===== config.mk =====
export PLATFORM = asap7
export DESIGN_NAME = frame_reception
export DESIGN_NICKNAME = d
export VERILOG_FILES = /design/src/rtl/frame_reception.sv
export SDC_FILE = /design/constraint.sdc
export NUM_CORES = 1
export LEC_CHECK = 0
export BUFFER_PORTS_ARGS = -buffer_cell BUFx2_ASAP7_75t_R
export CORE_ASPECT_RATIO = 0.6
export CORE_MARGIN = 1.2
export CORE_UTILIZATION = 56
export CORNER = TC
export CTS_BUF_LIST = BUFx4_ASAP7_75t_R
export DETAILED_ROUTE_END_ITERATION = 8
export PLACE_DENSITY = 0.77
export SKIP_CTS_REPAIR_TIMING = 1
export SYNTH_ARGS = -nofsm -noshare
export SYNTH_HDL_FRONTEND = slang
export SYNTH_SLANG_ARGS = --single-unit

===== constraint.sdc =====
# times in ps, capacitances in fF
create_clock -name clk -period 356 [get_ports clk]
set_clock_uncertainty 20 [all_clocks]
set_input_delay 53.4 -clock clk [delete_from_list [all_inputs] [get_ports clk]]
set_output_delay 53.4 -clock clk [all_outputs]
set_load 2 [all_outputs]

===== src/rtl/frame_reception.sv =====
// Receive-side Ethernet framer: hunts preamble/SFD, de-serialises header, payload and FCS,
// and checks CRC-32 over the 18 content bytes before reporting each frame.
module frame_reception #(
  parameter int          MIN_PRE     = 7,
  parameter int          GAP_TIMEOUT = 16,
  parameter logic [47:0] MAC_ADDR    = 48'h0000_0000_0000
) (
  input  logic        clk,
  input  logic        rst_n,
  input  logic [7:0]  rx_data,
  input  logic        rx_dv,
  output logic [47:0] dest_addr,
  output logic [47:0] src_addr,
  output logic [15:0] eth_type,
  output logic [31:0] data_out,
  output logic        frame_done,
  output logic        crc_ok,
  output logic        addr_match,
  output logic        frame_abort,
  output logic        busy,
  output logic [3:0]  state,
  output logic [2:0]  byte_count
);

  typedef enum logic [3:0] {
    IDLE      = 4'd0,
    PREAMBLE  = 4'd1,
    DEST_ADDR = 4'd2,
    SRC_ADDR  = 4'd3,
    ETH_TYPE  = 4'd4,
    PAYLOAD   = 4'd5,
    FCS       = 4'd6,
    CHECK     = 4'd7
  } state_t;

  localparam logic [31:0] CRC_POLY = 32'hEDB8_8320;
  localparam logic [31:0] CRC_INIT = 32'hFFFF_FFFF;
  localparam logic [7:0]  GAP_LIM  = 8'(GAP_TIMEOUT);
  localparam logic [47:0] BCAST    = 48'hFFFF_FFFF_FFFF;

  state_t      state_q;
  logic [3:0]  pre_cnt;
  logic [7:0]  gap_cnt;
  logic [2:0]  byte_cnt;
  logic [31:0] crc_reg;
  logic [47:0] dest_sh;
  logic [47:0] src_sh;
  logic [15:0] type_sh;
  logic [31:0] data_sh;
  logic [31:0] fcs_sh;

  // Reflected CRC-32 update, data bits consumed LSB-first.
  function automatic logic [31:0] crc_next(input logic [31:0] c_in, input logic [7:0] d);
    logic [31:0] c;
    c = c_in;
    for (int i = 0; i < 8; i++) begin
      if (c[0] ^ d[i]) c = {1'b0, c[31:1]} ^ CRC_POLY;
      else             c = {1'b0, c[31:1]};
    end
    return c;
  endfunction

  assign state      = state_q;
  assign byte_count = byte_cnt;
  assign busy       = (state_q != IDLE);

  always_ff @(posedge clk or negedge rst_n) begin
    if (!rst_n) begin
      state_q     <= IDLE;
      pre_cnt     <= 4'd0;
      gap_cnt     <= 8'd0;
      byte_cnt    <= 3'd0;
      crc_reg     <= CRC_INIT;
      dest_sh     <= 48'd0;
      src_sh      <= 48'd0;
      type_sh     <= 16'd0;
      data_sh     <= 32'd0;
      fcs_sh      <= 32'd0;
      dest_addr   <= 48'd0;
      src_addr    <= 48'd0;
      eth_type    <= 16'd0;
      data_out    <= 32'd0;
      frame_done  <= 1'b0;
      crc_ok      <= 1'b0;
      addr_match  <= 1'b0;
      frame_abort <= 1'b0;
    end else begin
      frame_done  <= 1'b0;
      frame_abort <= 1'b0;
      case (state_q)
        IDLE: begin
          gap_cnt  <= 8'd0;
          byte_cnt <= 3'd0;
          if (rx_dv && rx_data == 8'hAA) begin
            state_q <= PREAMBLE;
            pre_cnt <= 4'd1;
          end
        end

        PREAMBLE, DEST_ADDR, SRC_ADDR, ETH_TYPE, PAYLOAD, FCS: begin
          if (!rx_dv) begin
            // Idle gap: abandon the frame once the gap reaches the limit;
            // only frames already past SFD are reported as aborted.
            if (gap_cnt + 8'd1 == GAP_LIM) begin
              state_q     <= IDLE;
              gap_cnt     <= 8'd0;
              pre_cnt     <= 4'd0;
              byte_cnt    <= 3'd0;
              frame_abort <= (state_q != PREAMBLE);
            end else begin
              gap_cnt <= gap_cnt + 8'd1;
            end
          end else begin
            gap_cnt <= 8'd0;
            case (state_q)
              PREAMBLE: begin
                if (rx_data == 8'hAA) begin
                  if (pre_cnt != 4'd15) pre_cnt <= pre_cnt + 4'd1;
                end else if (rx_data == 8'hAB && int'(pre_cnt) >= MIN_PRE) begin
                  state_q  <= DEST_ADDR;
                  byte_cnt <= 3'd0;
                  crc_reg  <= CRC_INIT;
                  pre_cnt  <= 4'd0;
                end else begin
                  state_q <= IDLE;
                  pre_cnt <= 4'd0;
                end
              end

              DEST_ADDR: begin
                dest_sh <= {dest_sh[39:0], rx_data};
                crc_reg <= crc_next(crc_reg, rx_data);
                if (byte_cnt == 3'd5) begin
                  state_q  <= SRC_ADDR;
                  byte_cnt <= 3'd0;
                end else begin
                  byte_cnt <= byte_cnt + 3'd1;
                end
              end

              SRC_ADDR: begin
                src_sh  <= {src_sh[39:0], rx_data};
                crc_reg <= crc_next(crc_reg, rx_data);
                if (byte_cnt == 3'd5) begin
                  state_q  <= ETH_TYPE;
                  byte_cnt <= 3'd0;
                end else begin
                  byte_cnt <= byte_cnt + 3'd1;
                end
              end

              ETH_TYPE: begin
                type_sh <= {type_sh[7:0], rx_data};
                crc_reg <= crc_next(crc_reg, rx_data);
                if (byte_cnt == 3'd1) begin
                  state_q  <= PAYLOAD;
                  byte_cnt <= 3'd0;
                end else begin
                  byte_cnt <= byte_cnt + 3'd1;
                end
              end

              PAYLOAD: begin
                data_sh <= {data_sh[23:0], rx_data};
                crc_reg <= crc_next(crc_reg, rx_data);
                if (byte_cnt == 3'd3) begin
                  state_q  <= FCS;
                  byte_cnt <= 3'd0;
                end else begin
                  byte_cnt <= byte_cnt + 3'd1;
                end
              end

              FCS: begin
                // FCS arrives MSB-first and is not folded into the CRC.
                fcs_sh <= {fcs_sh[23:0], rx_data};
                if (byte_cnt == 3'd3) begin
                  state_q  <= CHECK;
                  byte_cnt <= 3'd0;
                end else begin
                  byte_cnt <= byte_cnt + 3'd1;
                end
              end

              default: state_q <= IDLE;
            endcase
          end
        end

        CHECK: begin
          // Input bytes in this cycle are dropped on purpose.
          dest_addr  <= dest_sh;
          src_addr   <= src_sh;
          eth_type   <= type_sh;
          data_out   <= data_sh;
          crc_ok     <= (fcs_sh == ~crc_reg);
          addr_match <= (dest_sh == MAC_ADDR) || (dest_sh == BCAST);
          frame_done <= 1'b1;
          state_q    <= IDLE;
          gap_cnt    <= 8'd0;
          byte_cnt   <= 3'd0;
        end

        default: begin
          state_q  <= IDLE;
          pre_cnt  <= 4'd0;
          gap_cnt  <= 8'd0;
          byte_cnt <= 3'd0;
        end
      endcase
    end
  end

endmodule


== After elaboration in Yosys (flattened, before gate mapping) ==
Cells that the tools add are included.

* Flip-flop bits (word level): 375
* Bits of input ports: 11

* Add/sub/neg operators: 3
* Order comparisons: 1
* Equal/unequal tests: 31
* Multiplexer cells: 149
* Bitwise operators: 60
* Reductions and logical operators: 19

{| class="wikitable"
|+ Operators by type and width
! operator !! number
|-
| $mux 32 || 115
|-
| $not 13->14 || 29
|-
| $pmux 32 s5 || 1
|-
| $mux 4 || 13
|-
| $eq 48x48->1 const B || 1
|-
| $logic_not 48->1 || 1
|-
| $ne 4x4->1 const B || 9
|-
| $eq 32x32->1 || 1
|-
| $not 32->32 || 1
|-
| $xor 1x1->1 || 29
|-
| $mux 3 || 8
|-
| $mux 8 || 3
|-
| $pmux 4 s6 || 1
|-
| $eq 4x3->1 const B || 4
|-
| $eq 8x8->1 const B || 2
|-
| $reduce_and 3->1 || 5
|-
| $pmux 3 s4 || 1
|-
| $pmux 4 s3 || 1
|-
| $reduce_and 5->1 || 2
|-
| $add 8x1->8 const B || 1
|-
| $eq 4x2->1 const B || 2
|-
| $eq 8x5->1 const B || 1
|-
| $pmux 4 s2 || 1
|-
| $reduce_and 8->1 || 1
|-
| other kinds (22) || 30
|}

== Logic depth before layout (Yosys ltp) ==
Gate-level depths: netlist (run 1).

* Depth after elaboration: 38
* Depth in mapped cells: 9

== Worst setup path after synthesis (run 1) ==
No wires, ideal clock.

* Kind: reg-to-reg
* Start: register fcs_sh[7]
* End: register crc_ok
* Library setup time: 26.9 ps
* Data arrival time: 277.4 ps
* Path slack: 31.7 ps
* Stages on the path, launching flop included: 7
* Buffers on the path: 0
* Cell sequence: DFFASRHQNx1 > XNOR2x1 > OR4x1 > OR5x1 > OR4x1 > OR5x1 > OAI21x1

* Word-level cells in the longest chain between the ends: 1

{| class="wikitable"
|+ RTL lines
! item !! RTL line !! text
|-
| start: declaration || 50 || <nowiki>logic [31:0] fcs_sh;</nowiki>
|-
| start signal: assignment || 176 || <nowiki>fcs_sh <= {fcs_sh[23:0], rx_data};</nowiki>
|-
| $eq 32x32->1 || 196 || <nowiki>crc_ok <= (fcs_sh == ~crc_reg);</nowiki>
|-
| end signal: assignment || 196 ||
|-
| end: declaration || 17 || <nowiki>output logic crc_ok,</nowiki>
|}

Every way passes these cells.
A chain may end at the register's enable or synchronous reset.

== Final worst setup path (run 1) ==
* Start: register state_q[1], in the netlist state[1]
* End: register dest_addr[17]

* Word-level cells in the longest chain between the ends: 1

{| class="wikitable"
|+ RTL lines
! item !! RTL line !! text
|-
| start: declaration || 41 || <nowiki>state_t state_q;</nowiki>
|-
| start signal: assignment || 69 || <nowiki>state_q <= IDLE;</nowiki>
|-
| start signal: assignment || 95 || <nowiki>state_q <= PREAMBLE;</nowiki>
|-
| start signal: assignment || 105 || <nowiki>state_q <= IDLE;</nowiki>
|-
| $eq 4x3->1 || 90 || <nowiki>case (state_q)</nowiki>
|-
| end signal: assignment || 192 || <nowiki>dest_addr <= dest_sh;</nowiki>
|-
| end: declaration || 12 || <nowiki>output logic [47:0] dest_addr,</nowiki>
|}

Every way passes these cells.

==> reports/metrics.csv, run 1 <==
stage;metric;value;unit
timing;period_needed;346;ps
layout;n_antenna_cell;0;
synthesis;synth.cell_area;257;um2
drt;dr_wl_m4;812;um
timing;setup_violations;0;
clock_tree;h-tree-depth;2;
hold_path;hp-start;rx_dv;
die;die_h;19.0;um
power;leakage;0.259;uW
drt;ant_nets;0;
drt;viasPerCell;7.17;
timing;slew_violations;0;
drt;drc;0;
power;power.density;8380;nW/um2
layout;syn_to_final_growth;17.3;%
layout;final_nets;2167;
die;num_rows;60;
die;dieWidth;30.0;um
global_routing;overflow;0;
timing;fmax;2890;MHz
place;pre_cts_ws;19.1;ps
timing;slew_headroom;32.8;%
place;port_buffers;165;
critical_path;worstReg2RegEnd;dest_addr[17]$_DFFE_PN0P_;
timing;tightest_slew;215;ps
drt;vias;16900;
synthesis;ys_warn_count;1;
synthesis;synthTopCellsByArea;DFFASRHQNx1 55%, AOI21x1 6.3%, OA21x2 6.0%, NAND2x1 5.2%, AND2x2 5.1%;
clock_tree;cts_num_sinks;374;
critical_path;worst_setup_path_start_kind;flop;
drt;top_layer_used;M5;
layout;fill_cells;2275;
timing;fin_crit_sh;97.2;%
global_routing;grt_start_max_net_pins;88;
synthesis;synth_flop_cell;DFFASRHQNx1;
critical_path;crit_type;reg -> reg;
die;core;447;um2
timing;tns;0;ps
outcome;run_status;finished, final reports clean;
drt;wl;5.39;mm
clock_tree;path_clk_slew;19;ps
timing;final_hold_viol_count;0;
synthesis;synth_top_area_share;55.2;%
hold_path;hp-class;in -> reg;
synthesis;synth_commonest_cells;374 x DFFASRHQNx1, 163 x INVx1, 154 x NAND2x1;
synthesis;synth_most_common_cell;DFFASRHQNx1;
global_routing;grt_first_pass_wirelength;8.17;mm
critical_path;r2r_cells;6;
clock_tree;cts_buffers;58;
hold_path;min_to;crc_reg[26]$_DFFE_PN1P_;
drt;avgRoutedWirePerCell;2.29;um
die;dieArea;570;um2
synthesis;yosysTopAreaCell;DFFASRHQNx1;
die;io_pins;167;
clock_tree;clk_path_buf_depth;3;
synthesis;synthArstFlopShare;100;%
critical_path;rrSetupSlack;10;ps
layout;drive_above_1_share;34.6;%
global_routing;grtUsageTotal;11.0;%
synthesis;yosysSeqAreaShare;55.2;%
synthesis;synth.distinct_cells;44;
synthesis;syn_avg_cell_area;0.164;um2
critical_path;crit_path_end_kind;flop;
clock_tree;cts_tree;built;
job;max_cap_violations;0;
global_routing;first_global_vias;14700;
synthesis;synth-seq-cells;374;
synthesis;synthCells;1569;
drt;first_iter_violations;553;
place;hpwl;3.75;mm
die;start_util;57.4;%
critical_path;worstPathMaxFanout;87;
critical_path;critPathRequiredTime;417;ps
hold_path;holdPathStages;4;
critical_path;arrival;407;ps
clock_tree;insertion_delay;104;ps
critical_path;r2r-start;state[1]$_DFFE_PN0P_;
place;place_congestion;0.586;
power;peakVddDrop;2960;uV
drt;wl_m3;2.45;mm
timing;worst_slack;9.80;ps
clock_tree;clock-root-buffer;BUFx4;
drt;wirelength_m2;1.97;mm
drt;firstDrtPassIters;4;
-- cell families (layout without fill, tap and decap cells) --
kind of cell | count (synthesis) | after routing | share of synthesized area (%)
AND/OR/NAND/NOR | 445 | 445 | 15.7
flip-flops | 374 | 374 | 55.2
other | 2 | 375 | 0.0341
XOR/XNOR | 101 | 101 | 6.37
buffers and inverters | 254 | 513 | 5.70
AO/OA/AOI/OAI | 393 | 393 | 17.0
-- per-layer routing --
layer,global-route usage (%),up-vias
M1,-,5869
M2,29.2,9468
M3,20.2,1329
M4,3.32,196
M5,2.08,0
M6,0,0
M7,0,-
-- final cells by class --
cell class | instances | area [um2] | share of cell area (%)
Sequential cell | 374 | 142 | 47.1
Multi-Input combinational cell | 939 | 100 | 33.3
Timing Repair Buffer | 242 | 20.5 | 6.80
Tie cell | 375 | 16.4 | 5.44
Clock buffer | 98 | 10.0 | 3.32
Inverter | 166 | 7.51 | 2.49
Tap cell | 151 | 4.40 | 1.46
Clock inverter | 7 | 0.452 | 0.150
-- report_power, final --
part	leakage, uW	switching, uW	total, uW	internal (uW)
clock network	0.0121	439	930	490
registers	0.0764	36.6	1130	1090
logic	0.171	237	467	230
total	0.259	713	2520	1810
-- metrics by stage --
step	instance area, um2	utilization, %	power, uW	cells	hold slack [ps]
2_1_floorplan	273	-	1530	1942	6.73
3_3_place_gp	288	64.5	1600	2216	39.7
3_5_place_dp	288	64.5	1610	2216	39.0
4_1_cts	299	66.9	2510	2321	-73.2
5_1_grt	301	67.4	2590	2352	1.08
6_report	301	67.4	2520	2352	6.61
-- cell usage in the layout (no fill, tap or decap), types with 5 or more instances in the layout --
cell,instances
AND3x1,19
OA21x2,151
BUFx2,192
AO21x1,48
OR3x1,10
TIEHIx1,374
INVx1,162
OR4x1,14
XNOR2x2,73
DFFASRHQNx1,374
AND2x2,149
BUFx4,98
XOR2x2,18
NAND2x1,154
AND5x1,7
OAI21x1,5
AOI22x1,32
XNOR2x1,10
NOR2x1,55
BUFx3,27
OR5x1,10
BUFx6f,15
INVx2,6
AOI21x1,139
AND4x1,16
-- worst max path at each step --
stage                                start                         to  slack [ps]  depth (start not counted)
global placement    crc_reg[7]$_DFFE_PN1P_         crc_ok$_DFFE_PN0P_          22                          6
floorplan            fcs_sh[7]$_DFFE_PN0P_         crc_ok$_DFFE_PN0P_          32                          6
global route          state[2]$_DFFE_PN0P_                   state[2]        -0.6                          3
CTS                   state[2]$_DFFE_PN0P_                   state[2]         0.5                          3
finish                state[1]$_DFFE_PN0P_  dest_addr[17]$_DFFE_PN0P_          10                          6
detailed placement   fcs_sh[7]$_DFFE_PN0P_         crc_ok$_DFFE_PN0P_          19                          6
-- worst max-delay path: stages, from the launching register on --
cell	delay, ps
DFFASRHQNx1	70
BUFx3	27
OR3x2	43
BUFx3	29
INVx4	20
BUFx24	36
OA21x2	39
No activity file was read; power rests on OpenSTA's default activity.
==> run 2: changes to the inputs <==
--- a/config.mk
+++ b/config.mk
@@ -8,11 +8,11 @@
 export BUFFER_PORTS_ARGS = -buffer_cell BUFx2_ASAP7_75t_R
 export CORE_ASPECT_RATIO = 0.6
 export CORE_MARGIN = 1.2
-export CORE_UTILIZATION = 56
+export CORE_UTILIZATION = 62
 export CORNER = TC
 export CTS_BUF_LIST = BUFx4_ASAP7_75t_R
 export DETAILED_ROUTE_END_ITERATION = 8
-export PLACE_DENSITY = 0.77
+export PLACE_DENSITY = 0.84
 export SKIP_CTS_REPAIR_TIMING = 1
 export SYNTH_ARGS = -nofsm -noshare
 export SYNTH_HDL_FRONTEND = slang
==> reports/metrics.csv, run 2 (synthesis gave the netlist of run 1 again) <==
stage;metric;value;unit;change
outcome;run_status;finished, final reports clean;;
critical_path;max_stage_delay;73;ps;+3 ps
clock_tree;clock-root-buffer;BUFx4;;
global_routing;grt_start_max_net_pins;94;;+6.8%
layout;ff_latch_area;142;um2;unchanged
clock_tree;clk_path_buf_depth;3;;unchanged
power;p_int;1770;uW;-2.4%
die;num_rows;57;;-5.0%
power;p_sw_share;28.5;%;+0.30 points
power;power.density;8240;nW/um2;-1.7%
power;clkPwrFrac;35.8;%;-1.0 points
layout;n_antenna_cell;0;;unchanged
die;core;403;um2;-9.8%
layout;drive_above_1_share;34.6;%;about the same
clock_tree;insertion_delay;104;ps;about the same
die;io_pins;167;;unchanged
drt;vias;17000;;+0.77%
critical_path;rrSetupSlack;2;ps;-8 ps
layout;multi_input_area;100;um2;unchanged
drt;avgRoutedWirePerCell;2.21;um;-3.6%
clock_tree;cts_buffers;57;;-1.7%
drt;wl;5.17;mm;-4.0%
layout;finish.utilization;74.5;%;+7.1 points
drt;first_iter_violations;517;;-6.5%
timing;tightest_slew;155;ps;-60.1 ps
power;peakVddDrop;3420;uV;+15%
critical_path;worst_setup_path_start_kind;flop;;
critical_path;arrival;417;ps;+10 ps
global_routing;overflow;0;;unchanged
global_routing;grtUsageTotal;11.7;%;+0.70 points
layout;fill_cells;1974;;-13%
layout;syn_to_final_growth;17.0;%;
critical_path;critPathRequiredTime;418;ps;+2 ps
timing;slew_violations;0;;unchanged
timing;period_needed;354;ps;+8.21 ps
timing;setup_violations;0;;unchanged
power;p_seq_share;45.5;%;+0.8 points
timing;fmax;2820;MHz;-2.3%
critical_path;path_cells;BUFx3 > OR3x2 > BUFx3 > INVx4 > BUFx10 > OA21x2;;
critical_path;critical-path-slowest-cell;DFFASRHQNx1;;
die;dieArea;521;um2;-8.7%
layout;final_nets;2168;;+0.046%
power;combinationalPowerShare;18.7;%;+0.2 points
timing;final_hold_viol_count;0;;unchanged
die;dieWidth;28.7;um;-4.6%
global_routing;grt_first_pass_wirelength;7.95;mm;-2.7%
clock_tree;cts_tree;built;;
power;switchingPower;706;uW;-0.94%
critical_path;cpMostUsedCell;BUFx3;;
place;place_congestion;0.606;;+3.5%
global_routing;first_global_vias;14700;;-0.45%
layout;final_cell_mix;374 x DFFASRHQNx1, 374 x TIEHIx1, 192 x BUFx2;;
drt;drc;0;;unchanged
drt;ant_nets;0;;unchanged
power;leakage;0.259;uW;-0.29%
job;max_cap_violations;0;;unchanged
clock_tree;path_clk_slew;21;ps;+2 ps
timing;fin_crit_sh;99.6;%;+2.3 points
clock_tree;cts_num_sinks;374;;unchanged
clock_tree;h-tree-depth;2;;unchanged
critical_path;worstPathMaxFanout;62;;-29%
critical_path;crit_path_end_kind;flop;;
hold_path;hp-class;in -> async;;
critical_path;crit_type;reg -> reg;;
drt;firstDrtPassIters;4;;unchanged
die;start_util;63.7;%;+6.3 points
timing;tns;0;ps;unchanged
timing;rsz0062_at_grt;no;;
die;die_h;18.2;um;-4.3%
place;hpwl;3.66;mm;-2.2%
timing;slew_headroom;51.6;%;+19 points
place;port_buffers;165;;unchanged
drt;viasPerCell;7.25;;+1.2%
-- run 2: per-stage QoR --
| step | hold WS, ps | area (um2) | setup slack (ps) | total power (uW) | std cells |
|---|---|---|---|---|---|
| 5_1_grt | 3.46 | 300 | 0.898 | 2540 | 2343 |
| 4_1_cts | -59.0 | 298 | 2.71 | 2460 | 2312 |
| 6_report | 9.09 | 300 | 1.60 | 2470 | 2343 |
| 2_1_floorplan | 6.73 | 273 | 31.7 | 1530 | 1942 |
| 3_3_place_gp | 40.0 | 288 | 23.7 | 1600 | 2210 |
| 3_5_place_dp | 40.1 | 288 | 18.4 | 1610 | 2210 |
-- run 2: final timing paths --
path	from	endpoint	cells past startpoint
min in group clk	rx_data[6]	data_sh[6]$_DFFE_PN0P_	4
setup / recovery	state[2]$_DFFE_PN0P_	data_out[9]$_DFFE_PN0P_	6
setup reg to reg	state[2]$_DFFE_PN0P_	data_out[9]$_DFFE_PN0P_	6
hold / removal	rst_n	dest_sh[1]$_DFFE_PN0P_	5
hold reg to reg	data_sh[27]$_DFFE_PN0P_	data_sh[27]$_DFFE_PN0P_	1
max in group asynchronous	rst_n	crc_reg[24]$_DFFE_PN1P_	5
-- run 2: final cells by class --
type | instances | area share [%]
Sequential cell | 374 | 47.2
Timing Repair Buffer | 244 | 6.82
Inverter | 166 | 2.49
Tap cell | 143 | 1.39
Multi-Input combinational cell | 939 | 33.4
Clock inverter | 13 | 0.252
Tie cell | 375 | 5.46
Clock buffer | 89 | 3.02
-- run 2: worst max-delay path: cells and delay by family (launching register included) --
| family | cells | cell delay, ps |
|---|---|---|
| buffers and inverters | 4 | 118 |
| flip-flops | 1 | 73 |
| AO/OA/AOI/OAI | 1 | 42 |
| AND/OR/NAND/NOR | 1 | 39 |
-- run 2: per-layer routing --
| metal | GRT usage (%) | wire length (um) |
|---|---|---|
| M2 | 30.5 | 1800 |
| M3 | 21.6 | 2370 |
| M4 | 3.69 | 831 |
| M5 | 2.40 | 169 |
| M6 | 0 | 0 |
| M7 | 0 | 0 |
-- run 2: power by group through the flow --
stage	Clock (uW)	Sequential [uW]	Combinational [uW]
floorplan	0	1150	380
global placement	0	1160	443
detailed placement	0	1160	450
CTS	886	1130	452
global route	935	1130	480
finish	885	1130	463
==> run 3: changes to the inputs <==
--- a/config.mk
+++ b/config.mk
@@ -8,11 +8,11 @@
 export BUFFER_PORTS_ARGS = -buffer_cell BUFx2_ASAP7_75t_R
 export CORE_ASPECT_RATIO = 0.6
 export CORE_MARGIN = 1.2
-export CORE_UTILIZATION = 62
+export CORE_UTILIZATION = 56
 export CORNER = TC
 export CTS_BUF_LIST = BUFx4_ASAP7_75t_R
 export DETAILED_ROUTE_END_ITERATION = 8
-export PLACE_DENSITY = 0.84
+export PLACE_DENSITY = 0.8
 export SKIP_CTS_REPAIR_TIMING = 1
 export SYNTH_ARGS = -nofsm -noshare
 export SYNTH_HDL_FRONTEND = slang
==> constraint.sdc (replaced) <==
# times in ps, capacitances in fF
create_clock -name clk -period 315 [get_ports clk]
set_clock_uncertainty 20 [all_clocks]
set_input_delay 47.25 -clock clk [delete_from_list [all_inputs] [get_ports clk]]
set_output_delay 47.25 -clock clk [all_outputs]
set_load 2 [all_outputs]
==> reports/metrics.csv, run 3 (synthesis gave the netlist of run 1 again) <==
stage;metric;value;unit;change
die;start_util;57.4;%;-6.3 points
timing;fin_crit_sh;105;%;+5.6 points
power;leakage;0.290;uW;+12%
clock_tree;cts_buffers;58;;+1.8%
global_routing;grt_first_pass_wirelength;8.16;mm;+2.7%
timing;fmax;3020;MHz;+7.0%
global_routing;grt_start_max_net_pins;84;;-11%
power;peakVddDrop;3370;uV;-1.4%
critical_path;crit_path_end_kind;flop;;
critical_path;critical-path-slowest-cell;DFFASRHQNx1;;
timing;slew_violations;0;;unchanged
drt;avgRoutedWirePerCell;2.28;um;+3.1%
drt;viasPerCell;7.17;;-1.1%
timing;tightest_slew;154;ps;-1.23 ps
layout;drive_above_1_share;37.8;%;+3.2 points
critical_path;critPathRequiredTime;374;ps;-45 ps
place;place_area;294;um2;+2.2%
timing;worst_slack;-16.3;ps;-17.9 ps
place;pre_cts_ws;0.315;ps;-18.1 ps
timing;slew_headroom;51.9;%;+0.38 points
drt;firstDrtPassIters;4;;unchanged
global_routing;overflow;0;;unchanged
place;port_buffers;165;;unchanged
hold_path;hp-class;in -> async;;
layout;post-route-cell-area;314;um2;+4.4%
clock_tree;insertion_delay;102;ps;-2 ps
die;die_h;19.0;um;+4.5%
layout;syn_to_final_growth;22.1;%;
critical_path;r2r_cells;7;;+1
critical_path;worstReg2RegEnd;crc_ok$_DFFE_PN0P_;;
drt;ant_nets;0;;unchanged
critical_path;worstPathMaxFanout;5;;-92%
job;max_cap_violations;0;;unchanged
layout;final_cell_mix;374 x DFFASRHQNx1, 374 x TIEHIx1, 191 x BUFx2;;
global_routing;first_global_vias;15100;;+2.7%
drt;wl;5.59;mm;+8.0%
global_routing;grtUsageTotal;11.0;%;-0.75 points
die;num_rows;60;;+5.3%
critical_path;path_cells;BUFx3 > OR3x2 > BUFx3 > OR5x1 > OR4x1 > OR5x1 > OAI21x1;;
drt;drc;0;;unchanged
critical_path;max_stage_delay;69;ps;-4 ps
critical_path;crit_type;reg -> reg;;
clock_tree;path_clk_slew;19;ps;-2 ps
critical_path;r2r-start;state[2]$_DFFE_PN0P_;;
timing;period_needed;331;ps;-23.1 ps
clock_tree;cts_tree;built;;
layout;final_nets;2282;;+5.3%
critical_path;worst_setup_path_start_kind;flop;;
place;hpwl;3.84;mm;+4.7%
timing;rsz0062_at_grt;yes;;
clock_tree;clk_path_buf_depth;3;;unchanged
layout;n_antenna_cell;0;;unchanged
critical_path;arrival;390;ps;-27 ps
drt;vias;17600;;+3.6%
layout;fill_cells;2166;;+9.7%
power;power.density;9090;nW/um2;+10%
timing;setup_violations;98;;+98
die;core;447;um2;+11%
timing;final_hold_viol_count;0;;unchanged
die;io_pins;167;;unchanged
clock_tree;cts_num_sinks;374;;unchanged
die;dieWidth;30.0;um;+4.8%
critical_path;rrSetupSlack;-16;ps;-18 ps
drt;first_iter_violations;441;;-15%
clock_tree;h-tree-depth;2;;unchanged
clock_tree;clock-root-buffer;BUFx4;;
outcome;violations;setup timing;;
die;dieArea;570;um2;+9.5%
power;p_total;2850;uW;+15%
place;place_congestion;0.617;;+1.8%
outcome;run_status;finished with violations;;
run 3: cell types whose count changed in the layout (fill, tap and decap cells not counted), sizes merged:
| cell | previous run | this run |
|---|---|---|
| BUF | 333 | 444 |
| INV | 179 | 172 |
run 3: metrics by stage:
stage               util, %  instances  TNS [ps]  hold WS, ps
floorplan                 -       1942         0        0.582
global placement       65.9       2285         0         37.6
detailed placement     65.9       2285         0         37.5
CTS                    67.9       2378      -105        -63.7
global route           70.2       2455     -1426         2.09
finish                 70.2       2455      -515         5.40
run 3: area by class of cell:
cell class / instances / area, um2 / area share [%]
repair buffers: 357 / 33.2 / 10.6
tie cells: 375 / 16.4 / 5.23
multi-input cells: 939 / 101 / 32.2
clock buffers: 87 / 8.88 / 2.83
flip-flops and latches: 374 / 142 / 45.2
well taps: 151 / 4.40 / 1.40
clock inverters: 6 / 0.365 / 0.116
inverters: 166 / 7.63 / 2.43
run 3: worst max-delay path: cells and delay by family (launching register included):
family	cells	cell delay, ps
AOI/OAI and AO/OA	1	10
DFF	1	69
buffers and inverters	2	51
and+or+nand+nor	4	159
run 3: layer usage:
layer,vias up,wire (um),track usage (%),share of wire (%)
M5,5,181,2.28,3.2
M2,9819,1980,29.1,35
M7,-,0,0,0
M6,0,9,0,0.16
M1,6088,-,-,-
M3,1474,2530,19.8,45
M4,218,883,3.34,16
run 3: worst max path at each step:
| stage | start | end | depth (start not counted) |
|---|---|---|---|
| final | state[2]$_DFFE_PN0P_ | crc_ok$_DFFE_PN0P_ | 7 |
| after global routing | state[1]$_DFFE_PN0P_ | busy | 4 |
| after CTS | state[1]$_DFFE_PN0P_ | state[1] | 4 |
| after detailed placement | state[0]$_DFFE_PN0P_ | state[1]$_DFFE_PN0P_ | 7 |
| after global placement | crc_reg[2]$_DFFE_PN1P_ | crc_ok$_DFFE_PN0P_ | 5 |
| after floorplan | pre_cnt[0]$_DFFE_PN0P_ | crc_reg[15]$_DFFE_PN1P_ | 7 |
run 3: report_power, final:
part / internal, uW / total (uW) / switching, uW
logic: 314 / 609 / 294
clock network: 492 / 974 / 482
registers: 1230 / 1270 / 34.3
